## src/rtl/lc3b_prefetch_fetch.sv

```systemverilog
// LC-3b fetch stage with an instruction prefetch queue.
// Owns the PC, issues one word fetch at a time over a multi-cycle imem
// handshake, buffers {npc, ir} pairs in a DEPTH-entry FIFO and presents the
// FIFO head to the decode latch. A MEM-stage redirect flushes the queue,
// reloads the PC and drops any in-flight response.
module lc3b_prefetch_fetch #(
  parameter int          DEPTH    = 4,
  parameter logic [15:0] RESET_PC = 16'h3000
) (
  input  logic                       clk,
  input  logic                       reset,
  input  logic                       dep_stall,
  input  logic                       mem_stall,
  input  logic                       v_de_br_stall,
  input  logic                       v_agex_br_stall,
  input  logic                       v_mem_br_stall,
  input  logic [1:0]                 mem_pcmux,
  input  logic [15:0]                target_pc,
  input  logic [15:0]                trap_pc,
  output logic                       imem_req,
  output logic [15:0]                imem_addr,
  input  logic                       imem_r,
  input  logic [15:0]                imem_data,
  output logic                       de_v,
  output logic [15:0]                de_npc,
  output logic [15:0]                de_ir,
  output logic                       ld_de,
  output logic [$clog2(DEPTH+1)-1:0] q_count
);

  localparam int PTR_W = $clog2(DEPTH);
  localparam int CNT_W = $clog2(DEPTH+1);

  typedef enum logic [1:0] {
    S_FETCH,
    S_WAIT,
    S_DISCARD
  } state_e;

  typedef struct packed {
    logic [15:0] npc;
    logic [15:0] ir;
  } entry_t;

  state_e           state_q, state_d;
  logic [15:0]      pc_q, pc_d;
  logic             post_rst_q;
  logic [PTR_W-1:0] rd_ptr_q, wr_ptr_q;
  logic [CNT_W-1:0] count_q;
  entry_t           queue_q [DEPTH];

  logic             redirect;
  logic [15:0]      redirect_pc;
  logic             br_stall;
  logic             slot_free;
  logic             push;
  logic             pop;

  // Redirect decode: only selects 1 and 2 steer the PC; bit0 is never fetched.
  always_comb begin
    redirect    = (mem_pcmux == 2'd1) || (mem_pcmux == 2'd2);
    redirect_pc = (mem_pcmux == 2'd1) ? target_pc : trap_pc;
    redirect_pc = {redirect_pc[15:1], 1'b0};
  end

  // Issue, dequeue and enqueue strobes.
  always_comb begin
    br_stall  = v_de_br_stall | v_agex_br_stall | v_mem_br_stall;
    // A request is only ever issued from FETCH, where nothing is pending, so
    // occupancy alone decides whether a slot can be reserved for it.
    slot_free = count_q < CNT_W'(DEPTH);
    imem_req  = ~reset & ~post_rst_q & (state_q == S_FETCH) & ~br_stall
              & ~redirect & slot_free;
    imem_addr = {pc_q[15:1], 1'b0};
    de_v      = ~reset & (count_q != '0);
    ld_de     = de_v & ~dep_stall & ~mem_stall & ~redirect;
    pop       = ld_de;
    push      = ~reset & (state_q == S_WAIT) & imem_r & ~redirect;
    de_npc    = queue_q[rd_ptr_q].npc;
    de_ir     = queue_q[rd_ptr_q].ir;
    q_count   = reset ? '0 : count_q;
  end

  // Next-state and PC logic; a redirect overrides any PC update.
  always_comb begin
    // NOTE: every always_comb output gets a default first so no path can
    // leave it unassigned and infer a latch.
    state_d = state_q;
    pc_d    = pc_q;
    unique case (state_q)
      S_FETCH: begin
        if (imem_req) state_d = S_WAIT;
      end
      S_WAIT: begin
        if (imem_r) begin
          state_d = S_FETCH;
          pc_d    = pc_q + 16'd2;
        end else if (redirect) begin
          state_d = S_DISCARD;
        end
      end
      S_DISCARD: begin
        if (imem_r) state_d = S_FETCH;
      end
      default: state_d = S_FETCH;
    endcase
    if (redirect) pc_d = redirect_pc;
  end

  // State, PC and post-reset register.
  always_ff @(posedge clk) begin
    // NOTE: sequential state uses non-blocking assignments so every register
    // samples pre-edge values regardless of statement order.
    if (reset) begin
      state_q    <= S_FETCH;
      pc_q       <= RESET_PC;
      post_rst_q <= 1'b1;
    end else begin
      state_q    <= state_d;
      pc_q       <= pc_d;
      post_rst_q <= 1'b0;
    end
  end

  // Queue pointers and occupancy; a redirect empties the queue.
  always_ff @(posedge clk) begin
    if (reset || redirect) begin
      rd_ptr_q <= '0;
      wr_ptr_q <= '0;
      count_q  <= '0;
    end else begin
      if (push) wr_ptr_q <= wr_ptr_q + PTR_W'(1);
      if (pop)  rd_ptr_q <= rd_ptr_q + PTR_W'(1);
      unique case ({push, pop})
        2'b10:   count_q <= count_q + CNT_W'(1);
        2'b01:   count_q <= count_q - CNT_W'(1);
        default: count_q <= count_q;
      endcase
    end
  end

  // Queue storage: writes the fetched word with its next-PC.
  always_ff @(posedge clk) begin
    // NOTE: the storage array is not reset; occupancy and pointers alone
    // decide which entries are valid, so stale contents are never observed.
    if (push) queue_q[wr_ptr_q] <= '{npc: pc_q + 16'd2, ir: imem_data};
  end

endmodule

```

## config.mk

```make
export PLATFORM = asap7
export DESIGN_NAME = lc3b_prefetch_fetch
export DESIGN_NICKNAME = d
export VERILOG_FILES = /design/src/rtl/lc3b_prefetch_fetch.sv
export SDC_FILE = /design/constraint.sdc
export NUM_CORES = 1
export LEC_CHECK = 0
export BUFFER_PORTS_ARGS = -buffer_cell BUFx2_ASAP7_75t_R
export CAP_MARGIN = 30
export CORE_ASPECT_RATIO = 1.1
export CORE_UTILIZATION = 30
export CORNER = TC
export DETAILED_ROUTE_END_ITERATION = 16
export HOLD_SLACK_MARGIN = 6.0
export PLACE_DENSITY_LB_ADDON = 0.05
export SLEW_MARGIN = 20
export SYNTH_ARGS = -nofsm -noshare
export SYNTH_HDL_FRONTEND = slang
export SYNTH_SLANG_ARGS = --single-unit
```

## constraint.sdc

```tcl
# times in ps, capacitances in fF
create_clock -name clk -period 280 [get_ports clk]
set_input_delay 42 -clock clk [delete_from_list [all_inputs] [get_ports clk]]
set_output_delay 42 -clock clk [all_outputs]
set_load 2 [all_outputs]
```

## asap7_excerpts/config.mk

```make
# From asap7/config.mk (excerpt)
# The design's config.mk overrides what is set with ?=.
export DONT_USE_CELLS          = *x1p*_ASAP7* *xp*_ASAP7*
export DONT_USE_CELLS          += SDF* ICG*
export IO_PLACER_H             ?= M4
export IO_PLACER_V             ?= M5
export MIN_ROUTING_LAYER       ?= M2
export MIN_CLK_ROUTING_LAYER   ?= M4
export MAX_ROUTING_LAYER       ?= M7
```

## asap7_excerpts/tech.lef

```lef
# From asap7/lef/asap7_tech_1x_201209.lef (excerpt)
LAYER M2
  TYPE ROUTING ;
  DIRECTION HORIZONTAL ;
  WIDTH 0.018 ;
  PITCH 0.045 0.036 ;
END M2
LAYER M3
  TYPE ROUTING ;
  DIRECTION VERTICAL ;
  PITCH 0.036 ;
  WIDTH 0.018 ;
END M3
LAYER M4
  TYPE ROUTING ;
  DIRECTION HORIZONTAL ;
  PITCH 0.048 ;
  WIDTH 0.024 ;
END M4
LAYER M5
  TYPE ROUTING ;
  DIRECTION VERTICAL ;
  PITCH 0.048 ;
  WIDTH 0.024 ;
END M5
LAYER M6
  TYPE ROUTING ;
  DIRECTION HORIZONTAL ;
  PITCH 0.064 ;
  WIDTH 0.032 ;
END M6
LAYER M7
  TYPE ROUTING ;
  DIRECTION VERTICAL ;
  PITCH 0.064 ;
  WIDTH 0.032 ;
  TYPE ROUTING ;
  DIRECTION VERTICAL ;
END M7
# From asap7/lef/asap7sc7p5t_28_R_1x_220121a.lef (excerpt)
SITE asap7sc7p5t
  CLASS CORE ;
  SIZE 0.054 BY 0.270 ;
END asap7sc7p5t
```

## asap7_excerpts/setRC.tcl

```tcl
# From asap7/setRC.tcl (excerpt)
# kohm/um and fF/um, for estimates until the routed wires are extracted.
set_layer_rc -layer M2 -resistance 4.62311E-02 -capacitance 1.84542E-01
set_layer_rc -layer M3 -resistance 3.63251E-02 -capacitance 1.53955E-01
set_layer_rc -layer M4 -resistance 2.03083E-02 -capacitance 1.89434E-01
set_layer_rc -layer M5 -resistance 1.93005E-02 -capacitance 1.71593E-01
set_layer_rc -layer M6 -resistance 1.18619E-02 -capacitance 1.76146E-01
set_layer_rc -layer M7 -resistance 1.25311E-02 -capacitance 1.47030E-01
set_wire_rc -signal -resistance 3.23151E-02 -capacitance 1.73323E-01
set_wire_rc -clock -resistance 5.13971E-02 -capacitance 1.44549E-01
```

## asap7_excerpts/cells.lib

```liberty
/* Parts of the Liberty data used for synthesis and timing (excerpt, values as in the source). It
   holds, for a selection of cell families, the type with the most total area after synthesis (run
   1). It also covers part of the worst setup path after layout (run 1). Some of that path's arcs
   have their delay table, with only the index points near the path's slews and loads. Where several
   tables fit an arc's edges, the slowest sets its delay; tables that set no delay on this path are
   left out. Units and nominal conditions, the same in each file, are given once. Other cells,
   attributes and tables are omitted. */
/* asap7/lib/NLDM/asap7sc7p5t_AO_RVT_TT_nldm_211120.lib.gz */
library (asap7sc7p5t_AO_RVT_TT_nldm_211120) {
  delay_model : table_lookup;
  capacitive_load_unit (1,ff);
  leakage_power_unit : "1pW";
  time_unit : "1ps";
  voltage_unit : "1V";
  input_threshold_pct_fall : 50;
  input_threshold_pct_rise : 50;
  nom_temperature : 25;
  nom_voltage : 0.7;
  output_threshold_pct_fall : 50;
  output_threshold_pct_rise : 50;
  slew_lower_threshold_pct_fall : 10;
  slew_lower_threshold_pct_rise : 10;
  slew_upper_threshold_pct_fall : 90;
  slew_upper_threshold_pct_rise : 90;
  operating_conditions (PVT_0P7V_25C) {
    process : 1;
    temperature : 25;
    voltage : 0.7;
  }
  lu_table_template (delay_template_7x7_x1) {
    variable_1 : input_net_transition;
    variable_2 : total_output_net_capacitance;
  }
  cell (AO21x1_ASAP7_75t_R) {
    area : 0.08748;
    leakage_power () {
      value : 121.333;
    }
    pin (Y) {
      direction : output;
      function : "(A1 * A2) + (B)";
      max_capacitance : 46.08;
      timing () {
        related_pin : "B";
        timing_sense : positive_unate;
        timing_type : combinational;
        when : "(!A1 * A2)";
        cell_fall (delay_template_7x7_x1) {
          index_1 ("10, 20");
          index_2 ("0.72, 1.44");
          values ( \
            "22.0584, 25.1099", \
            "24.6174, 27.6486" \
          );
        }
      }
    }
    pin (A1) {
      direction : input;
      capacitance : 0.556025;
      rise_capacitance : 0.556025;
      fall_capacitance : 0.547479;
    }
    pin (A2) {
      direction : input;
      capacitance : 0.57002;
      rise_capacitance : 0.57002;
      fall_capacitance : 0.56961;
    }
    pin (B) {
      direction : input;
      capacitance : 0.570737;
      rise_capacitance : 0.56451;
      fall_capacitance : 0.570737;
    }
  }
}
/* asap7/lib/NLDM/asap7sc7p5t_INVBUF_RVT_TT_nldm_220122.lib.gz */
library (asap7sc7p5t_INVBUF_RVT_TT_nldm_211120) {
  lu_table_template (delay_template_7x7_x1) {
    variable_1 : input_net_transition;
    variable_2 : total_output_net_capacitance;
  }
  cell (BUFx12f_ASAP7_75t_R) {
    area : 0.26244;
    pin (Y) {
      direction : output;
      function : "A";
      max_capacitance : 368.64;
      timing () {
        related_pin : "A";
        timing_sense : positive_unate;
        timing_type : combinational;
        cell_fall (delay_template_7x7_x1) {
          index_1 ("20, 40, 80");
          index_2 ("11.52, 23.04");
          values ( \
            "23.9807, 27.9103", \
            "30.0249, 34.0631", \
            "38.3931, 42.6129" \
          );
        }
      }
    }
    pin (A) {
      direction : input;
      capacitance : 2.34288;
      rise_capacitance : 2.34288;
      fall_capacitance : 2.34141;
    }
  }
  cell (BUFx2_ASAP7_75t_R) {
    area : 0.0729;
    pin (Y) {
      direction : output;
      function : "A";
      max_capacitance : 92.16;
      timing () {
        related_pin : "A";
        timing_sense : positive_unate;
        timing_type : combinational;
        cell_fall (delay_template_7x7_x1) {
          index_1 ("10, 20, 40");
          index_2 ("1.44, 2.88");
          values ( \
            "20.1543, 23.2247", \
            "23.8343, 26.8191", \
            "30.2713, 33.4216" \
          );
        }
      }
    }
    pin (A) {
      direction : input;
      capacitance : 0.534279;
      rise_capacitance : 0.534279;
      fall_capacitance : 0.53423;
    }
  }
}
/* asap7/lib/NLDM/asap7sc7p5t_OA_RVT_TT_nldm_211120.lib.gz */
library (asap7sc7p5t_OA_RVT_TT_nldm_211120) {
  lu_table_template (delay_template_7x7_x1) {
    variable_1 : input_net_transition;
    variable_2 : total_output_net_capacitance;
  }
  cell (OA211x2_ASAP7_75t_R) {
    area : 0.11664;
    leakage_power () {
      value : 158.446;
    }
    pin (Y) {
      direction : output;
      function : "(A1 * B * C) + (A2 * B * C)";
      max_capacitance : 92.16;
      timing () {
        related_pin : "A2";
        timing_sense : positive_unate;
        timing_type : combinational;
        cell_fall (delay_template_7x7_x1) {
          index_1 ("10, 20");
          index_2 ("1.44, 2.88");
          values ( \
            "32.887, 36.8456", \
            "35.7935, 39.7477" \
          );
        }
      }
    }
    pin (A1) {
      direction : input;
      capacitance : 0.488092;
      rise_capacitance : 0.483123;
      fall_capacitance : 0.488092;
    }
    pin (A2) {
      direction : input;
      capacitance : 0.516908;
      rise_capacitance : 0.516651;
      fall_capacitance : 0.516908;
    }
    pin (B) {
      direction : input;
      capacitance : 0.393812;
      rise_capacitance : 0.393812;
      fall_capacitance : 0.387549;
    }
    pin (C) {
      direction : input;
      capacitance : 0.404454;
      rise_capacitance : 0.404454;
      fall_capacitance : 0.395856;
    }
  }
}
/* asap7/lib/NLDM/asap7sc7p5t_SEQ_RVT_TT_nldm_220123.lib */
library (asap7sc7p5t_SEQ_RVT_TT_nldm_220123) {
  lu_table_template (delay_template_7x7) {
    variable_1 : input_net_transition;
    variable_2 : total_output_net_capacitance;
  }
  cell (DFFHQNx1_ASAP7_75t_R) {
    area : 0.2916;
    leakage_power () {
      value : 229.737;
    }
    pin (QN) {
      direction : output;
      function : "IQN";
      max_capacitance : 46.08;
    }
    pin (CLK) {
      direction : input;
      capacitance : 0.474736;
      rise_capacitance : 0.474467;
      fall_capacitance : 0.474736;
    }
    pin (D) {
      direction : input;
      capacitance : 0.558822;
      rise_capacitance : 0.558822;
      fall_capacitance : 0.555706;
    }
    ff (IQN,IQNN) {
      clocked_on : "CLK";
      next_state : "!D";
    }
  }
  cell (DFFHQNx3_ASAP7_75t_R) {
    area : 0.32076;
    pin (QN) {
      direction : output;
      function : "IQN";
      max_capacitance : 92.16;
      timing () {
        related_pin : "CLK";
        timing_sense : non_unate;
        timing_type : rising_edge;
        cell_fall (delay_template_7x7) {
          index_1 ("5, 10, 20, 40");
          index_2 ("1.44, 2.88");
          values ( \
            "65.6319, 70.5697", \
            "67.3921, 72.3184", \
            "70.7172, 75.6469", \
            "76.4094, 81.3386" \
          );
        }
      }
    }
    pin (CLK) {
      direction : input;
      capacitance : 0.475262;
      rise_capacitance : 0.475262;
      fall_capacitance : 0.474992;
    }
    pin (D) {
      direction : input;
      capacitance : 0.55868;
      rise_capacitance : 0.55868;
      fall_capacitance : 0.555974;
    }
    ff (IQN,IQNN) {
      clocked_on : "CLK";
      next_state : "!D";
    }
  }
}
/* asap7/lib/NLDM/asap7sc7p5t_SIMPLE_RVT_TT_nldm_211120.lib.gz */
library (asap7sc7p5t_SIMPLE_RVT_TT_nldm_211120) {
  cell (AND2x2_ASAP7_75t_R) {
    area : 0.08748;
    leakage_power () {
      value : 149.786;
    }
    pin (Y) {
      direction : output;
      function : "(A * B)";
      max_capacitance : 92.16;
    }
    pin (A) {
      direction : input;
      capacitance : 0.483326;
      rise_capacitance : 0.483326;
      fall_capacitance : 0.470103;
    }
    pin (B) {
      direction : input;
      capacitance : 0.526322;
      rise_capacitance : 0.526025;
      fall_capacitance : 0.526322;
    }
  }
  cell (NOR2x1_ASAP7_75t_R) {
    area : 0.08748;
    leakage_power () {
      value : 82.0628;
    }
    pin (Y) {
      direction : output;
      function : "(!A * !B)";
      max_capacitance : 46.08;
    }
    pin (A) {
      direction : input;
      capacitance : 1.00136;
      rise_capacitance : 0.963743;
      fall_capacitance : 1.00136;
    }
    pin (B) {
      direction : input;
      capacitance : 1.01718;
      rise_capacitance : 1.01718;
      fall_capacitance : 1.01471;
    }
  }
}
```

# == After elaboration in Yosys (flattened, before gate mapping) ==
# Memory sizes are Yosys's and may differ from the RTL's. A register that Yosys moved wholly into a read port is not among the register bits.
# Index checks and enable logic that the tools add are counted.
# word_totals
regBits,26
ramBits,128
input_bits,58
output_inout_bits,54
n_memories,1
# memory_table
name,words,width,read_ports,rd_clocked_by_memory_dff,wr,line,source
queue_q,4,32,1,1,1,50,entry_t queue_q [DEPTH];
# op_classes
add_sub_neg,5
magnitude_cmp,1
eq_ne,9
muxes,16
bitwise,20
n_reduce_logical,11
# ops
cell,count
two-way mux 16 bit,4
"adder 16 x 2 -> 16 bit, second input constant",1
AND 1 bit,12
two-way mux 2 bit,6
"== test 2 x 1 -> 1 bit, second input constant",3
"== test 2 bit, second input constant",3
inverter 1 bit,6
case mux 2 bit (3 select lines),1
case mux 3 bit (2 select lines),1
nonzero test 2 bit,3
"adder 2 x 1 -> 2 bit, second input constant",2
"inequality test 2 bit, second input constant",2
AND reduction 2 bit,2
"adder 3 x 1 -> 3 bit, second input constant",1
"< comparator 3 bit, second input constant",1
two-way mux 1 bit,3
two-way mux 3 bit,1
"inequality test 3 bit, second input constant",1
AND reduction 3 bit,1
nonzero test 3 bit,1
"subtractor 3 x 1 -> 3 bit, second input constant",1
logical NOT 2 bit,1
logical OR 1 bit,2
OR 1 bit,2
OR reduction 2 bit,1

# == Depth between registers and ports, before layout ==
# Gate-level depths: netlist (run 1).
# logic_depth
depth_word,8
mapped_depth,7

# == Worst setup path after synthesis (run 1) ==
# OpenSTA, ideal clock, no wires.
# synth_path
path_kind,flip-flop to flip-flop
startpoint,reg pc_q[1]
endpoint,mem queue_q[1][31] in the netlist's numbering
t_arrival_ps,296.1
path_slack_ps,-33.8
path_stages_with_launch,8
path_buffers,2
period_less_slack_ps,313.8
path_cell_list,DFFHQNx1 > BUFx6f > OR5x1 > BUFx3 > OR4x2 > OR4x2 > XNOR2x1 > AO21x2
# synth_between
elab_chain_cells,1
# synth_rtl
item,line,source
"start, declared",46,"logic [15:0] pc_q, pc_d;"
"start signal, assigned",120,pc_q <= pc_d;
adder 16 x 2 -> 16 bit,146,"if (push) queue_q[wr_ptr_q] <= '{npc: pc_q + 16'd2, ir: imem_data};"
"end, declared",50,
# No other way between the ends.

# == The excerpt's cells in the synthesized netlist (run 1) ==
# synth_cells_by_type
cell_type,count,total_area_um2
DFFHQNx1,151,44.032
AO21x1,185,16.184
NOR2x1,96,8.398
AND2x2,68,5.949
OA211x2,38,4.432
BUFx2,57,4.155
types not in the excerpt (28),265,23.051
total,860,106.201

# == Cell delays on the worst setup path of the routed design (run 1) ==
# Extracted parasitics: loads include the wires, and delays are computed at the effective capacitance, not at the whole load.
# layout_launch
path_kind,flip-flop to output port
launch_clock_arrival_ps,83.7
# layout_path_arcs
cell_type,pins,edges,input_wire_delay_ps,input_slew_ps,fanout,load_fF,arc_delay_ps
DFFHQNx3,CLK->QN,rise->fall,0.0,14.6,1,2.54,72.6
BUFx12f,A->Y,fall->fall,0.2,30.5,9,20.08,27.8
BUFx12f,A->Y,fall->fall,7.0,29.4,22,17.75,28.4
OA211x2,A2->Y,fall->fall,1.3,18.1,1,0.60,33.0
AO21x1,B->Y,fall->fall,0.0,12.6,1,1.36,25.4
BUFx2,A->Y,fall->fall,0.2,15.7,1,2.38,24.0
# layout_path_end
t_arrival_ps,304.0
required_ps,238.0
path_slack_ps,-66.0

==> metrics.csv, run 1 <==
metric;value;unit
finalHoldViolations;0;
port_buffers;107;
p_sw_frac;0.2231;
critPathLaunchType;register;
rsz0062_at_grt;true;
fin_skew;5.085;ps
dr.pass1.iters;4;
place.gp.congestion;0.5222;
seq_power_share;0.463;
dieArea;433.3;µm²
holdWs;12.27;ps
p_int;1110;µW
post_synth_instance_area;106.2;µm²
post_synth_num_cell_types;34;
post-route-period-util;1.236;
synth_top_cell_by_area;DFFHQNx1;
final_util;0.3842;
max_freq;2890;MHz
min_period;346.0;ps
finalMaxSlewViolations;0;
postSynthAreaPerCell;0.1235;µm²
row_count;72;
wl_m3;1202;µm
start_util;0.3056;
synthTopCellsByArea;DFFHQNx1 (41%), AO21x1 (15%), NOR2x1 (7.9%);
ff2ff_setup_slack;-9;ps
vias;7832;
critPathMaxFanout;22;
arrival;304;ps
drv_cap;0;
yosysTopAreaCellShare;0.4146;
drc;0;
grt_pass1_vias;7320;
area_growth;25.70;%
drive_gt1_frac;0.4024;
clockRootBuffer;BUFx4;
tightest_slew;99.13;ps
synth-seq-area-share;0.4146;
coreArea;347.5;µm²
cellLeakagePower;0.1522;µW
first_iter_violations;180;
critPathCaptureType;primary output;
die_x;19.94;µm
path_class;reg2out;
wirelength;2603;µm
clkSlewWorstSetupHoldPaths;16;ps
grt_usage;0.07325;
wl_m2;1182;µm
grt_overflow;0;
max-vdd-ir-drop;4.555;mV
boundaryPins;112;
wire_per_inst;2.142;µm
clock_path_buffers;2;
status;complete, but fails checks;
placed_cells;1111;
cts_tree;done;
netSwitchingPower;318.8;µW
dr_wl_m4;174;µm
finalSetupViolCount;51;
fin_cells;1215;
yosys_warnings;1;
p_clk_frac;0.445;
vias_per_cell;6.446;
max_slew_margin;0.6902;
ys_seq_elements;151;
cts_max_level;4;
pwr-share-comb;0.092;
min_path_type;in2reg;
postRouteAntennaNets;0;
clock-sinks;151;
violations;setup timing;
final_nets;1118;
grt_first_pass_wirelength;3938;µm
cp.required;238;ps
diodes;0;
syn_inst;860;
p_per_area;10710;mW/mm²
grt_max_degree;41;
hpwl;1651;µm
numCtsBuffers;17;
clk_latency;85;ps
layout_setup_ws;-66.00;ps
die_h;21.73;µm
total_power;1429;µW
## layout by cell type (no fill, tap or decap), drive strengths merged
cell / instances
DFFHQN: 151
TIELO: 2
AND5: 1
AOI221: 4
AOI21: 1
OR3: 19
BUF: 265
AO21: 189
AO31: 1
OA211: 38
OAI21: 5
OR4: 7
OA21: 15
INV: 99
AO22: 5
AOI22: 6
NAND2: 43
AO32: 1
AND3: 9
OR5: 6
XNOR2: 17
OR2: 7
NOR3: 2
AND2: 68
AND4: 6
AO221: 5
NOR2: 96
XOR2: 3
## final cells by class
type	instances	area, µm²
Clock buffer	26	5.190
Timing Repair Buffer	239	21.64
Tie cell	2	0.08748
Clock inverter	4	0.2916
Inverter	95	4.184
Fill cell	1774	214.0
Sequential cell	151	44.08
Multi-Input combinational cell	554	53.83
Tap cell	144	4.199
## final timing paths
path / from / endpoint / cells past startpoint
hold reg to reg: pc_q[15] / pc_q[15] / 1
hold / removal: target_pc[1] / pc_q[1] / 4
setup reg to reg: pc_q[4] / queue_q[0][24] / 7
setup / recovery: register / de_npc[15] / 5
## layer usage
metal	global-route usage	share of wire	up-vias
M1	-	-	3248
M2	0.1727	0.45	4262
M3	0.1406	0.46	272
M4	0.02802	0.067	50
M5	0.01726	0.017	0
M6	0	0	0
M7	0	0	-
## power groups by stage
stage                     logic [µW]  registers, µW  clock network, µW
after floorplan                 72.6            682                  0
after global placement           116            682                  0
after detailed placement         116            682                  0
after CTS                        133            662                650
after global routing             140            661                669
final                            132            662                636
## stage by stage
step | TNS, ps | area, µm² | setup WS (ps)
after global placement | -165.3 | 120.0 | -10.11
after global routing | -2554 | 133.5 | -78.38
after CTS | -2176 | 133.0 | -69.19
after floorplan | -146.0 | 106.3 | -23.80
final | -2001 | 133.5 | -66.00
after detailed placement | -210.0 | 120.0 | -12.02
## worst max-delay path, cell delays in order, from the launching register on
cell	delay, ps
DFFHQNx3	73
BUFx12f	28
BUFx12f	28
OA211x2	33
AO21x1	25
BUFx2	24
## synth_stat cells (all sizes together)
library cell  number
AND2              68
AND3               9
AND4               6
AND5               1
AO21             189
AO22               5
AO221              5
AO31               1
AO32               1
AOI21              1
AOI22              6
AOI221             4
BUF               59
DFFHQN           151
INV               95
NAND2             43
NOR2              96
NOR3               2
OA21              15
OA211             38
OAI21              5
OR2                7
OR3               19
OR4                7
OR5                6
TIELO              1
XNOR2             17
XOR2               3
## cell families after synthesis
group                  count (synthesis)  synth area share
AO/OA/AOI/OAI                        270            0.2512
other                                  1         0.0004119
flip-flops                           151            0.4146
AND/OR/NAND/NOR                      264            0.2228
buffers and inverters                154           0.08059
XOR/XNOR                              20           0.03034
## sequential cells by signal, indices dropped and copies added, names as in the netlist, named ones only
name        cells
count_q         3
state_q         2
rd_ptr_q        2
post_rst_q      1
queue_q       124
wr_ptr_q        2
pc_q           15
## repair_timing
action,in CTS,in global routing
gates resized for setup,58,5
hold endpoints to repair,75,0
setup buffers,10,0
hold buffers,61,0
cloned,2,2
pin swaps,15,4
endpoints found under the setup margin,58,71
Note: power is estimated with default switching activity, not from simulation.
==> inputs of run 2 (changes only) <==
--- a/config.mk
+++ b/config.mk
@@ -5,6 +5,7 @@
 export SDC_FILE = /design/constraint.sdc
 export NUM_CORES = 1
 export LEC_CHECK = 0
+export ABC_AREA = 1
 export BUFFER_PORTS_ARGS = -buffer_cell BUFx2_ASAP7_75t_R
 export CAP_MARGIN = 30
 export CORE_ASPECT_RATIO = 1.1
==> run 2 against run 1 <==
Net effect:
- the flow still finishes with violations (setup timing)
- via count is 1.7% lower
- highest routed layer unchanged
- largest power group unchanged
- final cell count shrank 3.5%
- sequential power grew 4.4%
- hold slack got worse by 2.8 ps
- register-to-register slack better by 13 ps
- sequential cell count did not move
- area after synthesis decreased by 0.27%
==> metrics.csv, run 2 <==
metric;value;unit
postRouteAntennaNets;0;
dieArea;432.2;µm²
max_freq;2988;MHz
drive_gt1_frac;0.3858;
syn_inst;811;
async_flop_share;0;
grt_overflow;0;
place_area;118.6;µm²
first_iter_violations;96;
min_path_type;in2reg;
max_slew_margin;0.7712;
tightest_slew;73.22;ps
area_growth;24.81;%
ys_seq_elements;151;
clockRootBuffer;BUFx4;
vias;7695;
wl_m2;1115;µm
clock_path_buffers;2;
wire_per_inst;2.244;µm
reg.largest.list;queue_q: 124 flops, pc_q: 15 flops, count_q: 3 flops;
cellLeakagePower;0.1391;µW
vias_per_cell;6.560;
yosysTopAreaCellShare;0.4157;
critPathCaptureType;primary output;
synth.top_cells.by_count;AO21x1 (206), DFFHQNx1 (151), NOR2x1 (140), NAND2x1 (58), AO21x2 (47);
mostFrequentLayoutCell;AO21x1;
p_per_area;11150;mW/mm²
final_nets;1076;
grt_first_pass_wirelength;4000;µm
grt_max_degree;32;
rsz0062_at_grt;true;
dr.pass1.iters;4;
post_synth_instance_area;105.9;µm²
largest_reg_flops;124;
start_util;0.3048;
synth-seq-area-share;0.4157;
wirelength;2632;µm
total_power;1474;µW
boundaryPins;112;
finalHoldViolations;0;
row_count;72;
fin_skew;6.023;ps
yosysMostFrequentCell;AO21x1;
final_cell_mix;AO21x1 (206), DFFHQNx1 (150), BUFx2 (145), NOR2x1 (128), BUFx3 (67);
coreArea;347.5;µm²
cts_tree;done;
drc;0;
layout_setup_ws;-54.70;ps
ys.flop_type;DFFHQNx1;
violations;setup timing;
arrival;293;ps
fin_tns_setup;-1574;ps
grt_pass1_vias;7563;
clk_latency;86;ps
design_area;132.2;µm²
clock-sinks;151;
top_register;queue_q;
post_synth_num_cell_types;31;
drv_cap;0;
path_class;reg2out;
numCtsBuffers;17;
status;complete, but fails checks;
postSynthAreaPerCell;0.1306;µm²
place.gp.congestion;0.5413;
grt_usage;0.07456;
finalMaxSlewViolations;0;
critPathLaunchType;register;
cts_max_level;4;
diodes;0;
dr_wl_m4;184;µm
post-route-period-util;1.195;
synthTopCellsByArea;DFFHQNx1 (42%), AO21x1 (17%), NOR2x1 (12%);
cp.required;238;ps
min_period;334.7;ps
max-vdd-ir-drop;3.966;mV
critPathMaxFanout;28;
hpwl;1645;µm
ff2ff_setup_slack;4;ps
yosys_warnings;1;
die_x;19.91;µm
dp_slack;-2.353;ps
finalSetupViolCount;32;
port_buffers;107;
die_h;21.71;µm
wl_m3;1293;µm
clkSlewWorstSetupHoldPaths;16;ps
synth_top_cell_by_area;DFFHQNx1;
-- run 2: cell count changes after synthesis, sizes merged, moves of 8 or more --
cell,delta
OA211,-37
XNOR2,-15
AOI21,+16
AO21,+64
OR3,-19
AND2,-53
BUF,-8
INV,-58
NOR2,+46
NAND2,+18
XOR2,+10
-- run 2: layout make-up --
type / count / area (µm²)
Clock inverter: 7 / 0.5395
Multi-Input combinational cell: 571 / 55.99
Fill cell: 1748 / 215.3
Sequential cell: 151 / 44.05
Tap cell: 144 / 4.199
Inverter: 37 / 1.866
Tie cell: 2 / 0.08748
Timing Repair Buffer: 238 / 21.39
Clock buffer: 23 / 4.068
-- run 2: worst max-delay path, stage by stage (launching register included) --
cell and delay, ps:
DFFHQNx2 72, INVx4 19, BUFx12f 26, AO21x1 28
AO21x1 23, NAND2x1 11, BUFx3 20
-- run 2: cell families after synthesis --
kind of cell | synth area share
buffers and inverters | 0.06677
DFF | 0.4157
AOI/OAI and AO/OA | 0.2902
xor gates and xnor gates | 0.02271
and+or+nand+nor | 0.2042
other | 0.0004130
-- run 2: path summary, 6_finish.rpt --
| check | from | cells after the start | endpoint |
|---|---|---|---|
| setup / recovery | register | 6 | de_ir[4] |
| hold / removal | imem_r | 4 | state_q[1] |
| setup reg to reg | state_q[0] | 9 | queue_q[3][6] |
| hold reg to reg | queue_q[3][30] | 2 | queue_q[3][30] |
-- run 2: metrics by stage --
step | utilization | hold WS [ps] | std cells
global placement | 0.3413 | 62.46 | 1063
CTS | 0.3748 | 6.139 | 1167
floorplan | - | 31.39 | 812
global route | 0.3804 | 6.309 | 1173
finish | 0.3804 | 9.474 | 1173
detailed placement | 0.3413 | 63.29 | 1063
-- run 2: layer usage --
| metal | share of wire | track usage | vias to the layer above |
|---|---|---|---|
| M6 | 0 | 0 | 0 |
| M7 | 0 | 0 | - |
| M5 | 0.014 | 0.01457 | 0 |
| M2 | 0.42 | 0.1681 | 4192 |
| M3 | 0.49 | 0.1518 | 335 |
| M4 | 0.070 | 0.02793 | 40 |
| M1 | - | - | 3128 |
-- run 2: timing repair --
action	in CTS	in global routing
pin swaps	23	7
setup buffers	5	4
hold endpoints to repair	75	0
gates cloned	3	2
endpoints found under the setup margin	54	74
hold buffers	66	0
resized for setup	50	23
-- run 2: where the power goes --
| part | leakage, µW | total [µW] | internal [µW] | switching (µW) |
|---|---|---|---|---|
| registers | 0.0325 | 691 | 675 | 15.4 |
| logic | 0.100 | 233 | 125 | 108 |
| clock network | 0.00647 | 550 | 301 | 249 |
==> inputs of run 3 (changes only) <==
--- a/config.mk
+++ b/config.mk
@@ -5,7 +5,6 @@
 export SDC_FILE = /design/constraint.sdc
 export NUM_CORES = 1
 export LEC_CHECK = 0
-export ABC_AREA = 1
 export BUFFER_PORTS_ARGS = -buffer_cell BUFx2_ASAP7_75t_R
 export CAP_MARGIN = 30
 export CORE_ASPECT_RATIO = 1.1
@@ -13,7 +12,8 @@
 export CORNER = TC
 export DETAILED_ROUTE_END_ITERATION = 16
 export HOLD_SLACK_MARGIN = 6.0
-export PLACE_DENSITY_LB_ADDON = 0.05
+export PLACE_DENSITY_LB_ADDON = 0.2
+export SETUP_SLACK_MARGIN = 20.0
 export SLEW_MARGIN = 20
 export SYNTH_ARGS = -nofsm -noshare
 export SYNTH_HDL_FRONTEND = slang
==> run 3 against run 2 <==
Net effect:
- the flow still finishes with violations (setup timing)
- largest cell class unchanged
- highest routed layer unchanged
- via count is 6.6% higher
- die area is 0.25% higher
- power is 0.43% higher
- hold slack better by 3.0 ps
- core utilization is 3.0 points higher
- critical path depth stayed put
- combinational power is 39% lower
- worst setup slack worse by 10 ps
- register-to-register slack worse by 23 ps
- final cell count is 7.6% higher
- first-iteration DRC count is 72% higher
- global-route usage hardly changed
==> metrics.csv, run 3 (synthesis results as in run 1) <==
metric;value;unit
status;complete, but fails checks;
violations;setup timing;
diodes;0;
reg.largest.list;queue_q: 124 flops, pc_q: 15 flops, count_q: 3 flops;
final_cell_mix;AO21x1 (185), DFFHQNx1 (148), BUFx2 (142), INVx1 (91), BUFx3 (87);
dieArea;433.3;µm²
layout_setup_ws;-65.07;ps
cts_tree;done;
pwr-share-comb;0.096;
holdCritStartpoint;target_pc[4];
clock-sinks;151;
p_per_area;10380;mW/mm²
place.gp.congestion;0.5229;
max_slew_margin;0.6906;
fin_skew;6.147;ps
clk_latency;86;ps
coreArea;347.5;µm²
port_buffers;107;
finalMaxSlewViolations;0;
first_iter_violations;165;
clkSlewWorstSetupHoldPaths;17;ps
min_period;345.1;ps
rsz0062_at_grt;true;
final_nets;1163;
finalSetupViolCount;51;
wire_per_inst;2.208;µm
cellLeakagePower;0.1742;µW
r2r_cells;5;
critPathCaptureType;primary output;
area_growth;34.27;%
final_util;0.4104;
netSwitchingPower;345.3;µW
row_count;72;
start_util;0.3056;
grt_max_degree;32;
die_h;21.73;µm
design_area;142.6;µm²
dp_slack;-19.04;ps
p_sw_frac;0.2333;
arrival;303;ps
post-route-period-util;1.232;
critPathMaxFanout;10;
ff2ff_setup_slack;-19;ps
p_clk_frac;0.458;
drv_cap;0;
path_class;reg2out;
grt_overflow;0;
cp.required;238;ps
vias_per_cell;6.498;
max_freq;2898;MHz
drive_gt1_frac;0.4562;
tightest_slew;99.01;ps
p_int;1135;µW
vias;8200;
finalHoldViolations;0;
boundaryPins;112;
mostFrequentLayoutCell;AO21x1;
place_area;120.2;µm²
wirelength;2787;µm
dr.pass1.iters;3;
grt_usage;0.07446;
top_register;queue_q;
largest_reg_flops;124;
hpwl;1601;µm
clock_path_buffers;2;
cts_max_level;4;
drc;0;
max-vdd-ir-drop;4.559;mV
reg2reg_from;pc_q[1];
postRouteAntennaNets;0;
seq_power_share;0.445;
whs_path_depth;3;
numCtsBuffers;17;
clockRootBuffer;BUFx4;
reg2reg_to;queue_q[1][31];
critPathLaunchType;register;
grt_pass1_vias;7517;
die_x;19.94;µm
grt_first_pass_wirelength;4025;µm
min_path_type;in2reg;
hold_end;pc_q[4];
run 3: worst max-delay path, stage by stage (launching register included):
cell	delay, ps
DFFHQNx3	70
BUFx12f	26
BUFx24	26
NAND2x1	9
OA211x2	35
AO21x1	27
BUFx3	22
run 3: final cells by class:
| class | instances | area, µm² |
|---|---|---|
| fill | 1735 | 204.9 |
| clock inverter | 10 | 0.9040 |
| tap | 144 | 4.199 |
| tie | 2 | 0.08748 |
| clock buffer | 22 | 5.088 |
| sequential | 151 | 44.09 |
| multi-input combinational | 554 | 55.65 |
| inverter | 95 | 4.214 |
| timing repair buffer | 284 | 28.36 |
run 3: worst max path at each step:
| stage | to | slack, ps | cells after the start |
|---|---|---|---|
| global placement | pc_q[12] | -18 | 6 |
| CTS | de_npc[11] | -66 | 6 |
| detailed placement | pc_q[12] | -19 | 6 |
| finish | de_npc[15] | -65 | 6 |
| global route | de_npc[15] | -75 | 6 |
| floorplan | queue_q[2][31] | -24 | 7 |
run 3: what timing repair did:
action / CTS / global route
setup endpoints to repair: 108 / 151
pin swaps: 20 / 22
hold buffers: 64 / 3
setup buffers: 13 / 16
endpoints found under the hold margin: 75 / 3
gates cloned: 10 / 12
resized for setup: 51 / 93
run 3: power groups by stage:
| stage | combinational, µW | clock, µW | sequential (µW) |
|---|---|---|---|
| CTS | 138 | 686 | 660 |
| global placement | 117 | 0 | 682 |
| floorplan | 72.6 | 0 | 682 |
| finish | 143 | 678 | 659 |
| global route | 150 | 706 | 658 |
| detailed placement | 116 | 0 | 682 |
run 3: metrics by stage:
stage	std cells	total power [µW]	setup TNS, ps	hold slack [ps]
after floorplan	861	754.4	-145.1	31.39
after global placement	1112	798.3	-283.2	64.71
after detailed placement	1112	798.3	-324.4	64.62
after CTS	1231	1484	-2127	6.459
after global routing	1262	1514	-2619	6.847
final	1262	1480	-2111	12.43
run 3: layer usage:
layer	vias to the layer above	wire, µm	GRT usage
M4	49	215	0.02546
M1	3339	-	-
M2	4450	1215	0.1754
M7	-	0	0
M3	362	1311	0.1465
M6	0	0	0
M5	0	44	0.01624
